$ cat config.mk
export PLATFORM = asap7
export DESIGN_NAME = alu_pipe
export DESIGN_NICKNAME = d
export VERILOG_FILES = /design/src/rtl/alu_pipe.sv
export SDC_FILE = /design/constraint.sdc
export NUM_CORES = 1
export LEC_CHECK = 0
export BUFFER_PORTS_ARGS = -buffer_cell BUFx4_ASAP7_75t_R
export CORE_MARGIN = 1.5
export CORE_UTILIZATION = 30
export CORNER = BC
export DETAILED_ROUTE_END_ITERATION = 16
export SKIP_CTS_REPAIR_TIMING = 1
export SYNTH_ARGS = -nofsm -noshare
export SYNTH_HDL_FRONTEND = slang
export SYNTH_SLANG_ARGS = --single-unit
$ cat constraint.sdc
# times in ps, capacitances in fF
create_clock -name clk -period 490 [get_ports clk]
set_input_delay 98 -clock clk [delete_from_list [all_inputs] [get_ports clk]]
set_output_delay 98 -clock clk [all_outputs]
set_load 2 [all_outputs]
$ cat src/rtl/alu_pipe.sv
// Two-stage pipelined signed ALU with valid/ready handshakes on both sides.
// S1 captures operands and opcode; S2 captures the 2W result and status flags.
module alu_pipe #(
    parameter int W   = 4,
    parameter int SHW = $clog2(W)
) (
    input  logic            clk,
    input  logic            rst_n,
    input  logic            in_valid,
    output logic            in_ready,
    input  logic [W-1:0]    A,
    input  logic [W-1:0]    B,
    input  logic [3:0]      opcode,
    output logic            out_valid,
    input  logic            out_ready,
    output logic [2*W-1:0]  result,
    output logic            flag_z,
    output logic            flag_n,
    output logic            flag_v,
    output logic            flag_err
);
    localparam int RW = 2 * W;

    localparam logic [3:0] OP_ADD  = 4'b0000;
    localparam logic [3:0] OP_SUB  = 4'b0001;
    localparam logic [3:0] OP_MUL  = 4'b0010;
    localparam logic [3:0] OP_NEG  = 4'b0011;
    localparam logic [3:0] OP_AND  = 4'b0100;
    localparam logic [3:0] OP_OR   = 4'b0101;
    localparam logic [3:0] OP_XOR  = 4'b0110;
    localparam logic [3:0] OP_NOT  = 4'b0111;
    localparam logic [3:0] OP_SHL  = 4'b1000;
    localparam logic [3:0] OP_SHR  = 4'b1001;
    localparam logic [3:0] OP_SRA  = 4'b1010;
    localparam logic [3:0] OP_SLT  = 4'b1011;
    localparam logic [3:0] OP_MAX  = 4'b1100;
    localparam logic [3:0] OP_MIN  = 4'b1101;
    localparam logic [3:0] OP_PASS = 4'b1110;

    logic            s1_valid_q, s1_valid_d;
    logic [W-1:0]    a_q, a_d, b_q, b_d;
    logic [3:0]      op_q, op_d;
    logic            s2_valid_q, s2_valid_d;
    logic [RW-1:0]   result_q, result_d;
    logic            flag_z_q, flag_z_d, flag_n_q, flag_n_d;
    logic            flag_v_q, flag_v_d, flag_err_q, flag_err_d;

    logic            s1_adv, s2_adv;
    logic signed [W-1:0]  a_s, b_s, sra_w;
    logic signed [RW-1:0] a_x, b_x;
    logic [SHW-1:0]  sh;
    logic [RW-1:0]   res_c;
    logic            err_c, ovf_chk;

    always_comb begin
        a_s     = a_q;
        b_s     = b_q;
        a_x     = {{W{a_q[W-1]}}, a_q};
        b_x     = {{W{b_q[W-1]}}, b_q};
        sh      = b_q[SHW-1:0];
        sra_w   = a_s >>> sh;
        res_c   = '0;
        err_c   = 1'b0;
        ovf_chk = 1'b0;
        // Arithmetic is done at 2W so the stored result is always exact.
        case (op_q)
            OP_ADD:  begin res_c = a_x + b_x; ovf_chk = 1'b1; end
            OP_SUB:  begin res_c = a_x - b_x; ovf_chk = 1'b1; end
            OP_MUL:  res_c = a_x * b_x;
            OP_NEG:  begin res_c = -a_x;      ovf_chk = 1'b1; end
            OP_AND:  res_c = {{W{1'b0}}, a_q & b_q};
            OP_OR:   res_c = {{W{1'b0}}, a_q | b_q};
            OP_XOR:  res_c = {{W{1'b0}}, a_q ^ b_q};
            OP_NOT:  res_c = {{W{1'b0}}, ~a_q};
            OP_SHL:  res_c = {{W{1'b0}}, a_q << sh};
            OP_SHR:  res_c = {{W{1'b0}}, a_q >> sh};
            OP_SRA:  res_c = {{W{sra_w[W-1]}}, sra_w};
            OP_SLT:  res_c = {{(RW-1){1'b0}}, a_s < b_s};
            OP_MAX:  res_c = (a_s > b_s) ? a_x : b_x;
            OP_MIN:  res_c = (a_s < b_s) ? a_x : b_x;
            OP_PASS: res_c = a_x;
            default: err_c = 1'b1;
        endcase
    end

    always_comb begin
        s2_adv     = ~s2_valid_q | out_ready;
        s1_adv     = ~s1_valid_q | s2_adv;
        s1_valid_d = s1_valid_q;
        a_d        = a_q;
        b_d        = b_q;
        op_d       = op_q;
        s2_valid_d = s2_valid_q;
        result_d   = result_q;
        flag_z_d   = flag_z_q;
        flag_n_d   = flag_n_q;
        flag_v_d   = flag_v_q;
        flag_err_d = flag_err_q;
        if (s1_adv) begin
            s1_valid_d = in_valid;
            if (in_valid) begin
                a_d  = A;
                b_d  = B;
                op_d = opcode;
            end
        end
        if (s2_adv) begin
            s2_valid_d = s1_valid_q;
            if (s1_valid_q) begin
                result_d   = res_c;
                flag_z_d   = (res_c == '0);
                flag_n_d   = res_c[RW-1];
                // Exact value fits in W+1 bits, so W-bit overflow shows as bit W != bit W-1.
                flag_v_d   = ovf_chk & (res_c[W] ^ res_c[W-1]);
                flag_err_d = err_c;
            end
        end
    end

    always_ff @(posedge clk or negedge rst_n) begin
        if (!rst_n) begin
            s1_valid_q <= 1'b0;
            a_q        <= '0;
            b_q        <= '0;
            op_q       <= '0;
            s2_valid_q <= 1'b0;
            result_q   <= '0;
            flag_z_q   <= 1'b0;
            flag_n_q   <= 1'b0;
            flag_v_q   <= 1'b0;
            flag_err_q <= 1'b0;
        end else begin
            s1_valid_q <= s1_valid_d;
            a_q        <= a_d;
            b_q        <= b_d;
            op_q       <= op_d;
            s2_valid_q <= s2_valid_d;
            result_q   <= result_d;
            flag_z_q   <= flag_z_d;
            flag_n_q   <= flag_n_d;
            flag_v_q   <= flag_v_d;
            flag_err_q <= flag_err_d;
        end
    end

    assign in_ready  = s1_adv;
    assign out_valid = s2_valid_q;
    assign result    = result_q;
    assign flag_z    = flag_z_q;
    assign flag_n    = flag_n_q;
    assign flag_v    = flag_v_q;
    assign flag_err  = flag_err_q;
endmodule

# Word-level counts from Yosys, hierarchy flattened
# Cells that the tools add are included.
[word_totals]
regBits = 26
[op_classes]
addsub = 3
multipliers = 1
n_lt_le_gt_ge = 2
n_eq_ne = 14
shifts = 3
n_mux = 5
n_bitwise = 10
reduce_logical = 6
[op_table]
columns = ["op", "n"]
rows = [
  ["8-bit one-hot mux with 15 select lines", 1],
  ["4-bit equality test, second input constant", 7],
  ["4-bit by 3-bit equality test with 1-bit output, second input constant", 4],
  ["8-bit 2-to-1 mux", 2],
  ["15-bit OR reduction", 1],
  ["4-bit by 2-bit equality test with 1-bit output, second input constant", 2],
  ["8-bit logical NOT", 1],
  ["4-bit by 4-bit multiplier with 8-bit output", 1],
  ["4-bit negation with 8-bit output", 1],
  ["4-bit by 4-bit adder with 5-bit output", 1],
  ["4-bit by 4-bit subtractor with 5-bit output", 1],
  ["4-bit bitwise AND", 1],
  ["4-bit by 1-bit equality test with 1-bit output, second input constant", 1],
  ["4-bit greater-than comparator", 1],
  ["4-bit logical NOT", 1],
  ["4-bit less-than comparator", 1],
  ["4-bit NOT", 1],
  ["4-bit bitwise OR", 1],
  ["2-bit AND reduction", 2],
  ["4-bit by 2-bit << shifter with 4-bit output", 1],
  ["4-bit by 2-bit >> shifter with 4-bit output", 1],
  ["4-bit by 2-bit >>> shifter with 4-bit output", 1],
  ["4-bit XOR", 1],
  ["3-bit OR reduction", 1],
  ["other kinds (5)", 8],
]

# Depth between registers and ports, before layout
# Gate-level depths: netlist of run 1.
[logic_depth]
word_depth = 5
ltp_mapped = 15
depth_no_buf = 13

# Worst setup path after synthesis of run 1
# OpenSTA, ideal clock, no wires.
[synth_timing]
kind = "reg2reg"
start = "reg b_q[1]"
end = "reg flag_v_q, in the netlist flag_v"
setup_ps = 14.9
t_arrival_ps = 396.8
t_required_ps = 475.1
setup_slack_ps = 78.3
stages_incl_launch_ff = 14
period_less_slack_ps = 411.7
path_cell_list = "DFFASRHQNx1 > BUFx4f > BUFx2 > NOR2x1 > FAx1 > FAx1 > INVx1 > FAx1 > AND2x2 > FAx1 > OA21x2 > OA21x2 > XOR2x2 > AO22x1"
[synth_between]
elab_chain_cells = 5
word_cells_on_any_way = 13
cone_classes = "2 x add/sub; 1 x mul; 2 x order compare; 3 x shift; 3 x mux; 2 x bitwise"
[synth_lines]
columns = ["element", "line_no", "rtl"]
rows = [
  ["start: declaration", "41", "logic [W-1:0] a_q, a_d, b_q, b_d;"],
  ["start signal: assignment", "124", "b_q <= '0;"],
  ["start signal: assignment", "135", "b_q <= b_d;"],
  ["branches (longest 2 deep; another with 4-bit by 4-bit multiplier with 8-bit output)", "--", ""],
  ["8-bit one-hot mux with 15 select lines (*)", "66", "case (op_q)"],
  ["1-bit XOR (*)", "114", "flag_v_d = ovf_chk & (res_c[W] ^ res_c[W-1]);"],
  ["1-bit bitwise AND (*)", "114", ""],
  ["end signal: assignment", "141", "flag_v_q <= flag_v_d;"],
  ["end: declaration", "46", "logic flag_v_q, flag_v_d, flag_err_q, flag_err_d;"],
]
# Mark *: on every way between the ends.
# A chain may end at the register's enable or synchronous reset.

# Worst setup path after layout of run 1
[layout_timing]
start = "reg b_q[3]"
end = "reg flag_v_q, in the netlist flag_v"
# Same word-level chain as after synthesis.

==> summary.md, run 1 <==
| Metric | Value |
|---|---|
| Most frequent cells in the layout | `BUFx4, AO21x1, INVx1` |
| Status | `finished clean` |
| Max Slew Vio Count | `0` |
| Flop2flop setup slack | `83 ps` |
| Worst-case reg-to-reg path depth | `13` |
| Worst endpoint required time | `520 ps` |
| Kind of start point of the critical path | `flip-flop` |
| Nets | `400` |
| Vias | `3093` |
| Drc violations | `0` |
| Post-synthesis cell area | `40.98 um2` |
| GP Congestion | `0.5731` |
| Root buffer cell | `BUFx4` |
| Measured slew at the worst slew-check pin | `158.6 ps` |
| HP Start | `result[5]` |
| Syn Area/Cell | `0.1227 um2` |
| Vias per cell | `6.813` |
| Antenna viol nets, final | `0` |
| First-pass GRT wire length | `1.436 mm` |
| Hold Path Stages | `1` |
| Slack of the critical path | `82.96 ps` |
| Share of cells above drive strength 1 | `0.3541` |
| Top FF cell, synth | `DFFASRHQNx1` |
| Initial core utilization | `0.3099` |
| Hold Vio Cnt, Final | `0` |
| Worst Setup End Kind | `flip-flop` |
| Die X | `14.69 um` |
| Register area share after synthesis | `0.2312` |
| Max transition margin | `0.5045` |
| FP Rows | `42` |
| H-tree depth | `1` |
| Arr. time, crit path | `437 ps` |
| Clk sink count | `25` |
| Worst R2R Start | `b_q[3]` |
| Clk slew on worst S/H paths | `20 ps` |
| Worst VDD drop | `2.112 mV` |
| Worst reg2reg path endpoint | `flag_v` |
| Final Critical Period | `407.0 ps` |
| Boundary Pins | `30` |
| DR WL/cell | `1.969 um` |
| Fmax | `2.457 GHz` |
| Min Hold Slack | `38.38 ps` |
| Final wirelength | `894 um` |
| PD cells | `10140 mW/mm2` |
| Total gr overflow | `0` |
| Part of the cycle the worst path needs | `0.8307` |
| RSZ-0062 raised after global routing | `no` |
| Num CTS Buffers | `3` |
| Cell count after synthesis | `334` |
| Synth warn | `1` |
| Async set or reset register ratio after synthesis | `1.000` |
| Design Power | `0.0004650 W` |
| Max-cap violations | `0` |
| Kind of critical path | `flip-flop to flip-flop` |
| Post-synth top area share | `0.2312` |
| Commonest non-fill, non-tap cell in the layout | `BUFx4` |
| CP max FO | `10` |
| All-layer global routing usage | `0.05123` |
| Initial DRC Count | `65` |
| Hold WC Path Type | `flip-flop to flip-flop` |
| Layout overhead on the synthesized area | `11.85%` |
| Pin count of the biggest net entering global routing | `26` |
| 1st-pass router iterations | `4` |
| Area leader, netlist | `DFFASRHQNx1` |
| Netlist cell types | `40` |
| DP Worst Slack | `81.67 ps` |
| # diodes | `0` |
| Setup TNS | `0 ps` |
| CORE AREA | `132.3 um2` |
| Leakage | `26.77 nW` |
| Main area contributors after synthesis | `DFFASRHQNx1, AO21x1, FAx1` |
| CTS Buffer Depth | `2` |
| Buffers on Ports | `29` |
| Hold path endpoint | `result[5]` |
| DP HPWL | `689.6 um` |
| Die extent in y | `14.69 um` |
| Worst-case clock skew | `2.416 ps` |
| Final setup fails | `0` |
| CTS tree | `built` |
| Die ar. | `215.7 um2` |
| Clock latency on the worst-skew pair | `42 ps` |
| Vias in the first global route | `2804` |
| #FFs+latches synth | `25` |
-- critical path, stage by stage (launching register included) --
cell         delay [ps]
DFFASRHQNx1          41
BUFx3                22
INVx2                15
AND2x2               21
FAx1                 38
FAx1                 40
INVx1                12
FAx1                 59
AND2x2               28
FAx1                 36
OA21x2               23
OA21x2               18
XOR2x2               24
AO22x1               15
-- cell families (layout without fill, tap and decap cells) --
kind of cell | count (synthesis) | count (layout) | share of synthesized area
other | 1 | 25 | 0.001067
xor gates and xnor gates | 21 | 21 | 0.08218
and+or+nand+nor | 120 | 120 | 0.2729
adders and majority gates | 14 | 14 | 0.06795
AOI/OAI and AO/OA | 90 | 90 | 0.2369
DFF | 25 | 25 | 0.2312
buffers and inverters | 63 | 75 | 0.1078
-- how the worst max path moves through the flow --
stage / startpoint / to / cells after the start
finish: b_q[3] / flag_v / 13
global route: b_q[3] / flag_v / 13
CTS: b_q[3] / flag_v / 13
detailed placement: b_q[3] / flag_v / 13
global placement: b_q[3] / flag_v / 13
floorplan: b_q[1] / flag_v / 13
-- layout make-up --
class / instances / area [um2]
Fill cell: 660 / 86.43
Timing Repair Buffer: 38 / 3.747
Clock buffer: 4 / 0.5395
Tie cell: 25 / 1.094
Tap cell: 84 / 2.449
Sequential cell: 25 / 9.477
Multi-Input combinational cell: 245 / 27.05
Inverter: 33 / 1.487
-- metrics by stage --
step / utilization / instances / area (um2)
2_1_floorplan: - / 358 / 42.03
3_3_place_gp: 0.3425 / 450 / 45.30
3_5_place_dp: 0.3425 / 450 / 45.30
4_1_cts: 0.3466 / 454 / 45.84
5_1_grt: 0.3466 / 454 / 45.84
6_report: 0.3466 / 454 / 45.84
-- routing by layer --
layer	vias to the layer above	wire length, um	GRT usage
M5	0	17	0.007111
M4	18	88	0.01519
M2	1722	375	0.1298
M6	0	0	0
M3	191	413	0.09685
M7	-	0	0
M1	1162	-	-
-- Yosys cell counts (3+ instances only) --
library cell	n
AND4x1	6
DFFASRHQNx1	25
BUFx3	3
AO21x1	31
OR4x1	6
OR2x2	6
XOR2x2	7
OR3x1	24
INVx2	3
BUFx2	19
OA21x2	19
OA211x2	13
OR5x1	4
AOI21x1	8
NAND2x1	21
OAI21x1	5
NOR2x1	24
XNOR2x2	14
AND3x1	7
OA22x2	3
AO32x1	3
INVx1	30
AND2x2	17
BUFx6f	4
FAx1	13
-- flip-flops by register name, summed over array words and instances, names as in the netlist --
signal,count
op_q,4
out_valid,1
a_q,4
flag_z,1
s1_valid_q,1
b_q,4
result,8
flag_v,1
flag_err,1
-- report_power, final --
group	internal, W	switching (W)
clock network	0.0000285	0.0000245
registers	0.0000865	0.0000198
logic	0.000160	0.000146
total	0.000275	0.000190
(Power assumes the default switching activity.)
==> run 2: changes to the inputs <==
Clock period 490 ps to 380 ps, I/O delays scaled along.
==> summary.md, run 2 (synthesis results as in run 1) <==
| Metric | Value |
|---|---|
| PD cells | `13200 mW/mm2` |
| Total gr overflow | `0` |
| Clk sink count | `25` |
| Fin cells | `465` |
| CTS tree | `built` |
| Setup TNS | `0 ps` |
| Kind of start point of the critical path | `flip-flop` |
| Vias | `3188` |
| Max Slew Vio Count | `0` |
| Layout overhead on the synthesized area | `14.62%` |
| Hold Vio Cnt, Final | `0` |
| Min Hold Slack | `38.32 ps` |
| CP max FO | `3` |
| GRT Max-Usage Layer | `M2` |
| Sw Ratio | `0.4086` |
| H-tree depth | `1` |
| Share of cells above drive strength 1 | `0.3753` |
| Final Critical Period | `373.7 ps` |
| Flop pwr share | `0.215` |
| Sw power | `0.0002534 W` |
| Part of the cycle the worst path needs | `0.9835` |
| Clk slew on worst S/H paths | `23 ps` |
| Final Util | `0.3552` |
| Logic gate share of total power | `0.670` |
| Cells after DPL | `460` |
| Clk network pwr share | `0.115` |
| Antenna viol nets, final | `0` |
| Leakage | `27.74 nW` |
| Worst Setup End Kind | `flip-flop` |
| GP Congestion | `0.5613` |
| Status | `finished clean` |
| FP Rows | `42` |
| Commonest non-fill, non-tap cell in the layout | `BUFx4` |
| Drc violations | `0` |
| Max FFs per register | `8` |
| Initial core utilization | `0.3099` |
| Die extent in y | `14.69 um` |
| Placed Area | `46.35 um2` |
| CTS Buffer Depth | `2` |
| Final setup fails | `0` |
| Clock latency on the worst-skew pair | `42 ps` |
| Die X | `14.69 um` |
| DR WL/cell | `2.015 um` |
| Final wirelength | `937 um` |
| Worst VDD drop | `3.459 mV` |
| Kind of critical path | `flip-flop to flip-flop` |
| Design area | `46.98 um2` |
| Pin count of the biggest net entering global routing | `26` |
| Root buffer cell | `BUFx4` |
| Vias per cell | `6.856` |
| Measured slew at the worst slew-check pin | `87.64 ps` |
| Nets | `411` |
| 1st-pass router iterations | `4` |
| M2 Use GR | `0.1344` |
| Arr. time, crit path | `404 ps` |
| CORE AREA | `132.3 um2` |
| DP HPWL | `724.6 um` |
| Worst endpoint required time | `411 ps` |
| Fmax | `2.676 GHz` |
| Boundary Pins | `30` |
| Num CTS Buffers | `3` |
| Pint | `0.0003668 W` |
| Vias in the first global route | `2946` |
| All-layer global routing usage | `0.05444` |
| GRT M4 Usage | `0.02001` |
| Hold WC Path Type | `flip-flop to flip-flop` |
| Max transition margin | `0.7261` |
| RSZ-0062 raised after global routing | `yes` |
| Grt M3 use | `0.1042` |
| Max-cap violations | `0` |
| First-pass GRT wire length | `1.509 mm` |
| Most frequent cells in the layout | `BUFx4, AO21x1, INVx1` |
| Worst-case clock skew | `2.399 ps` |
| Initial DRC Count | `56` |
| Buffers on Ports | `29` |
| # diodes | `0` |
| Die ar. | `215.7 um2` |
-- run 2: cell count changes in the layout (fill, tap and decap cells not counted) --
| cell | previous run | this run |
|---|---|---|
| BUFx3 | 9 | 18 |
| BUFx6f | 0 | 2 |
| NOR2x1 | 24 | 23 |
| NOR2x2 | 1 | 2 |
-- run 2: layer usage --
metal	up-vias	wire length [um]
M6	0	0
M5	0	11
M1	1186	-
M4	12	108
M3	220	434
M2	1770	382
M7	-	0
-- run 2: worst paths after layout --
| kind | cells past startpoint | endpoint | slack (ps) | start |
|---|---|---|---|---|
| max | 11 | flag_v | 6 | b_q[2] |
| min | 1 | flag_err | 38 | flag_err |
| max reg2reg | 11 | flag_v | 6 | b_q[2] |
| min reg2reg | 1 | flag_err | 38 | flag_err |
| max in group asynchronous | 1 | b_q[3] | 327 | rst_n |
| min in group asynchronous | 1 | out_valid | 39 | rst_n |
-- run 2: worst max-delay path, cell delays in order, from the launching register on --
cell and delay (ps):
DFFASRHQNx1 49, NOR2x1 18, FAx1 50, FAx1 42, INVx1 15, FAx1 49
AND2x2 23, FAx1 36, OA21x2 22, OA21x2 18, XOR2x2 23, AO22x1 15
-- run 2: through the flow --
stage / worst slack, ps / power [W]
final: 6.277 / 0.0006202
after global routing: -8.919 / 0.0006427
after CTS: 0.9266 / 0.0006215
after detailed placement: 4.393 / 0.0005515
after global placement: 9.771 / 0.0005485
after floorplan: -19.65 / 0.0004910
-- run 2: power by group through the flow --
stage	Clock, W	Sequential [W]	Combinational [W]
2_1_floorplan	0	0.000130	0.000361
3_3_place_gp	0	0.000136	0.000412
3_5_place_dp	0	0.000137	0.000415
4_1_cts	0.0000719	0.000134	0.000416
5_1_grt	0.0000742	0.000135	0.000433
6_report	0.0000711	0.000133	0.000416
-- run 2: final cells by class --
cell class | instances | area [um2]
sequential | 25 | 9.477
tie | 25 | 1.094
timing repair buffer | 49 | 4.826
fill | 697 | 85.29
tap | 84 | 2.449
multi-input combinational | 245 | 27.10
clock buffer | 4 | 0.5395
inverter | 33 | 1.487
==> run 3: changes to the inputs <==
Settings changed: CORE_UTILIZATION 30 to 40.
Clock period 380 ps to 410 ps, I/O delays scaled along.
==> summary.md, run 3 (synthesis results as in run 1) <==
| Metric | Value |
|---|---|
| Fill cells | `557` |
| CTS tree | `built` |
| Layout overhead on the synthesized area | `11.99%` |
| Clk sink count | `25` |
| Pint | `0.0003236 W` |
| Max-cap violations | `0` |
| Vias per cell | `6.929` |
| M3 WL | `458 um` |
| Clk slew on worst S/H paths | `34 ps` |
| # diodes | `0` |
| Clock latency on the worst-skew pair | `38 ps` |
| Min Hold Slack | `38.80 ps` |
| Measured slew at the worst slew-check pin | `104.6 ps` |
| Vias in the first global route | `2766` |
| Nets | `405` |
| 1st-pass router iterations | `2` |
| Num CTS Buffers | `3` |
| Commonest non-fill, non-tap cell in the layout | `AO21x1` |
| Boundary Pins | `30` |
| Setup TNS | `0 ps` |
| Most frequent cells in the layout | `AO21x1, INVx1, BUFx4` |
| Final Critical Period | `392.8 ps` |
| Register area | `9.477 um2` |
| Slack of the critical path | `17.22 ps` |
| Die extent in y | `13.12 um` |
| Total gr overflow | `0` |
| Max Slew Vio Count | `0` |
| Final setup fails | `0` |
| Worst Setup End Kind | `flip-flop` |
| Vias | `3111` |
| DP Worst Slack | `17.57 ps` |
| CTS Buffer Depth | `2` |
| Pin count of the biggest net entering global routing | `26` |
| Fmax | `2.546 GHz` |
| CP max FO | `6` |
| M4 Wirelength | `80 um` |
| DRT M2 WL | `358 um` |
| Hold Vio Cnt, Final | `0` |
| RSZ-0062 raised after global routing | `no` |
| Drc violations | `0` |
| Final wirelength | `913 um` |
| PD cells | `12080 mW/mm2` |
| Die ar. | `172.2 um2` |
| FP Rows | `37` |
| All-layer global routing usage | `0.06434` |
| Sw Ratio | `0.4162` |
| Logic gate share of total power | `0.667` |
| H-tree depth | `1` |
| Buffers on Ports | `29` |
| GP Congestion | `0.5612` |
| DR WL/cell | `2.033 um` |
| Leakage | `27.04 nW` |
| Status | `finished clean` |
| Worst VDD drop | `2.849 mV` |
| Max FFs per register | `8` |
| Design Power | `0.0005543 W` |
| Worst endpoint required time | `439 ps` |
| CORE AREA | `100.9 um2` |
| Share of cells above drive strength 1 | `0.3627` |
| Flop pwr share | `0.229` |
| Kind of start point of the critical path | `flip-flop` |
| Root buffer cell | `BUFx2` |
| Max Used Layer | `M5` |
| Sw power | `0.0002307 W` |
| Clk network pwr share | `0.104` |
| Max transition margin | `0.6731` |
| Part of the cycle the worst path needs | `0.9580` |
| Multi-input logic area | `27.05 um2` |
| Initial core utilization | `0.4063` |
| Kind of critical path | `flip-flop to flip-flop` |
| First-pass GRT wire length | `1.491 mm` |
| Hold WC Path Type | `flip-flop to flip-flop` |
| Initial DRC Count | `83` |
| DP HPWL | `720.9 um` |
| Worst-case clock skew | `3.275 ps` |
| Die X | `13.12 um` |
| Antenna viol nets, final | `0` |
| Arr. time, crit path | `421 ps` |
==> run 3: cell count changes in the layout (fill, tap and decap cells not counted), sizes merged <==
cell,change
BUF,-6
==> run 3: layout make-up <==
class                   instances  area share
clock buffers                   4    0.009848
inverters                      33     0.03240
multi-input cells             245      0.5893
flip-flops and latches         25      0.2065
well taps                      74     0.04701
tie cells                      25     0.02382
repair buffers                 43     0.09117
==> run 3: worst paths after layout <==
kind | cells past startpoint | slack (ps) | startpoint | endpoint
setup / recovery | 12 | 17 | b_q[3] | flag_v
hold / removal | 1 | 39 | flag_err | flag_err
setup reg to reg | 12 | 17 | b_q[3] | flag_v
hold reg to reg | 1 | 39 | flag_err | flag_err
max in group asynchronous | 1 | 349 | rst_n | b_q[2]
min in group asynchronous | 1 | 46 | rst_n | out_valid
==> run 3: per-stage QoR <==
step / cell area, um2 / cells / util
2_1_floorplan: 42.15 / 358 / -
3_3_place_gp: 45.45 / 445 / 0.4505
3_5_place_dp: 45.45 / 445 / 0.4505
4_1_cts: 45.90 / 449 / 0.4550
5_1_grt: 45.90 / 449 / 0.4550
6_report: 45.90 / 449 / 0.4550
==> run 3: worst max-delay path: stages (launching register included) <==
cell         delay [ps]
DFFASRHQNx1          51
INVx2                17
AND2x2               18
FAx1                 43
FAx1                 38
INVx1                14
FAx1                 60
AND2x2               27
FAx1                 34
OA21x2               22
OA21x2               18
XOR2x2               24
AO22x1               15
==> run 3: power groups by stage <==
stage / registers (W) / clock network (W) / logic (W)
3_5_place_dp: 0.000130 / 0 / 0.000370
3_3_place_gp: 0.000129 / 0 / 0.000368
6_report: 0.000127 / 0.0000575 / 0.000370
2_1_floorplan: 0.000121 / 0 / 0.000330
5_1_grt: 0.000129 / 0.0000604 / 0.000386
4_1_cts: 0.000127 / 0.0000579 / 0.000371
==> run 3: metal layers <==
layer	track usage	up-vias
M3	0.1279	197
M1	-	1172
M2	0.1601	1718
M7	0	-
M4	0.01328	24
M6	0	0
M5	0.009486	0
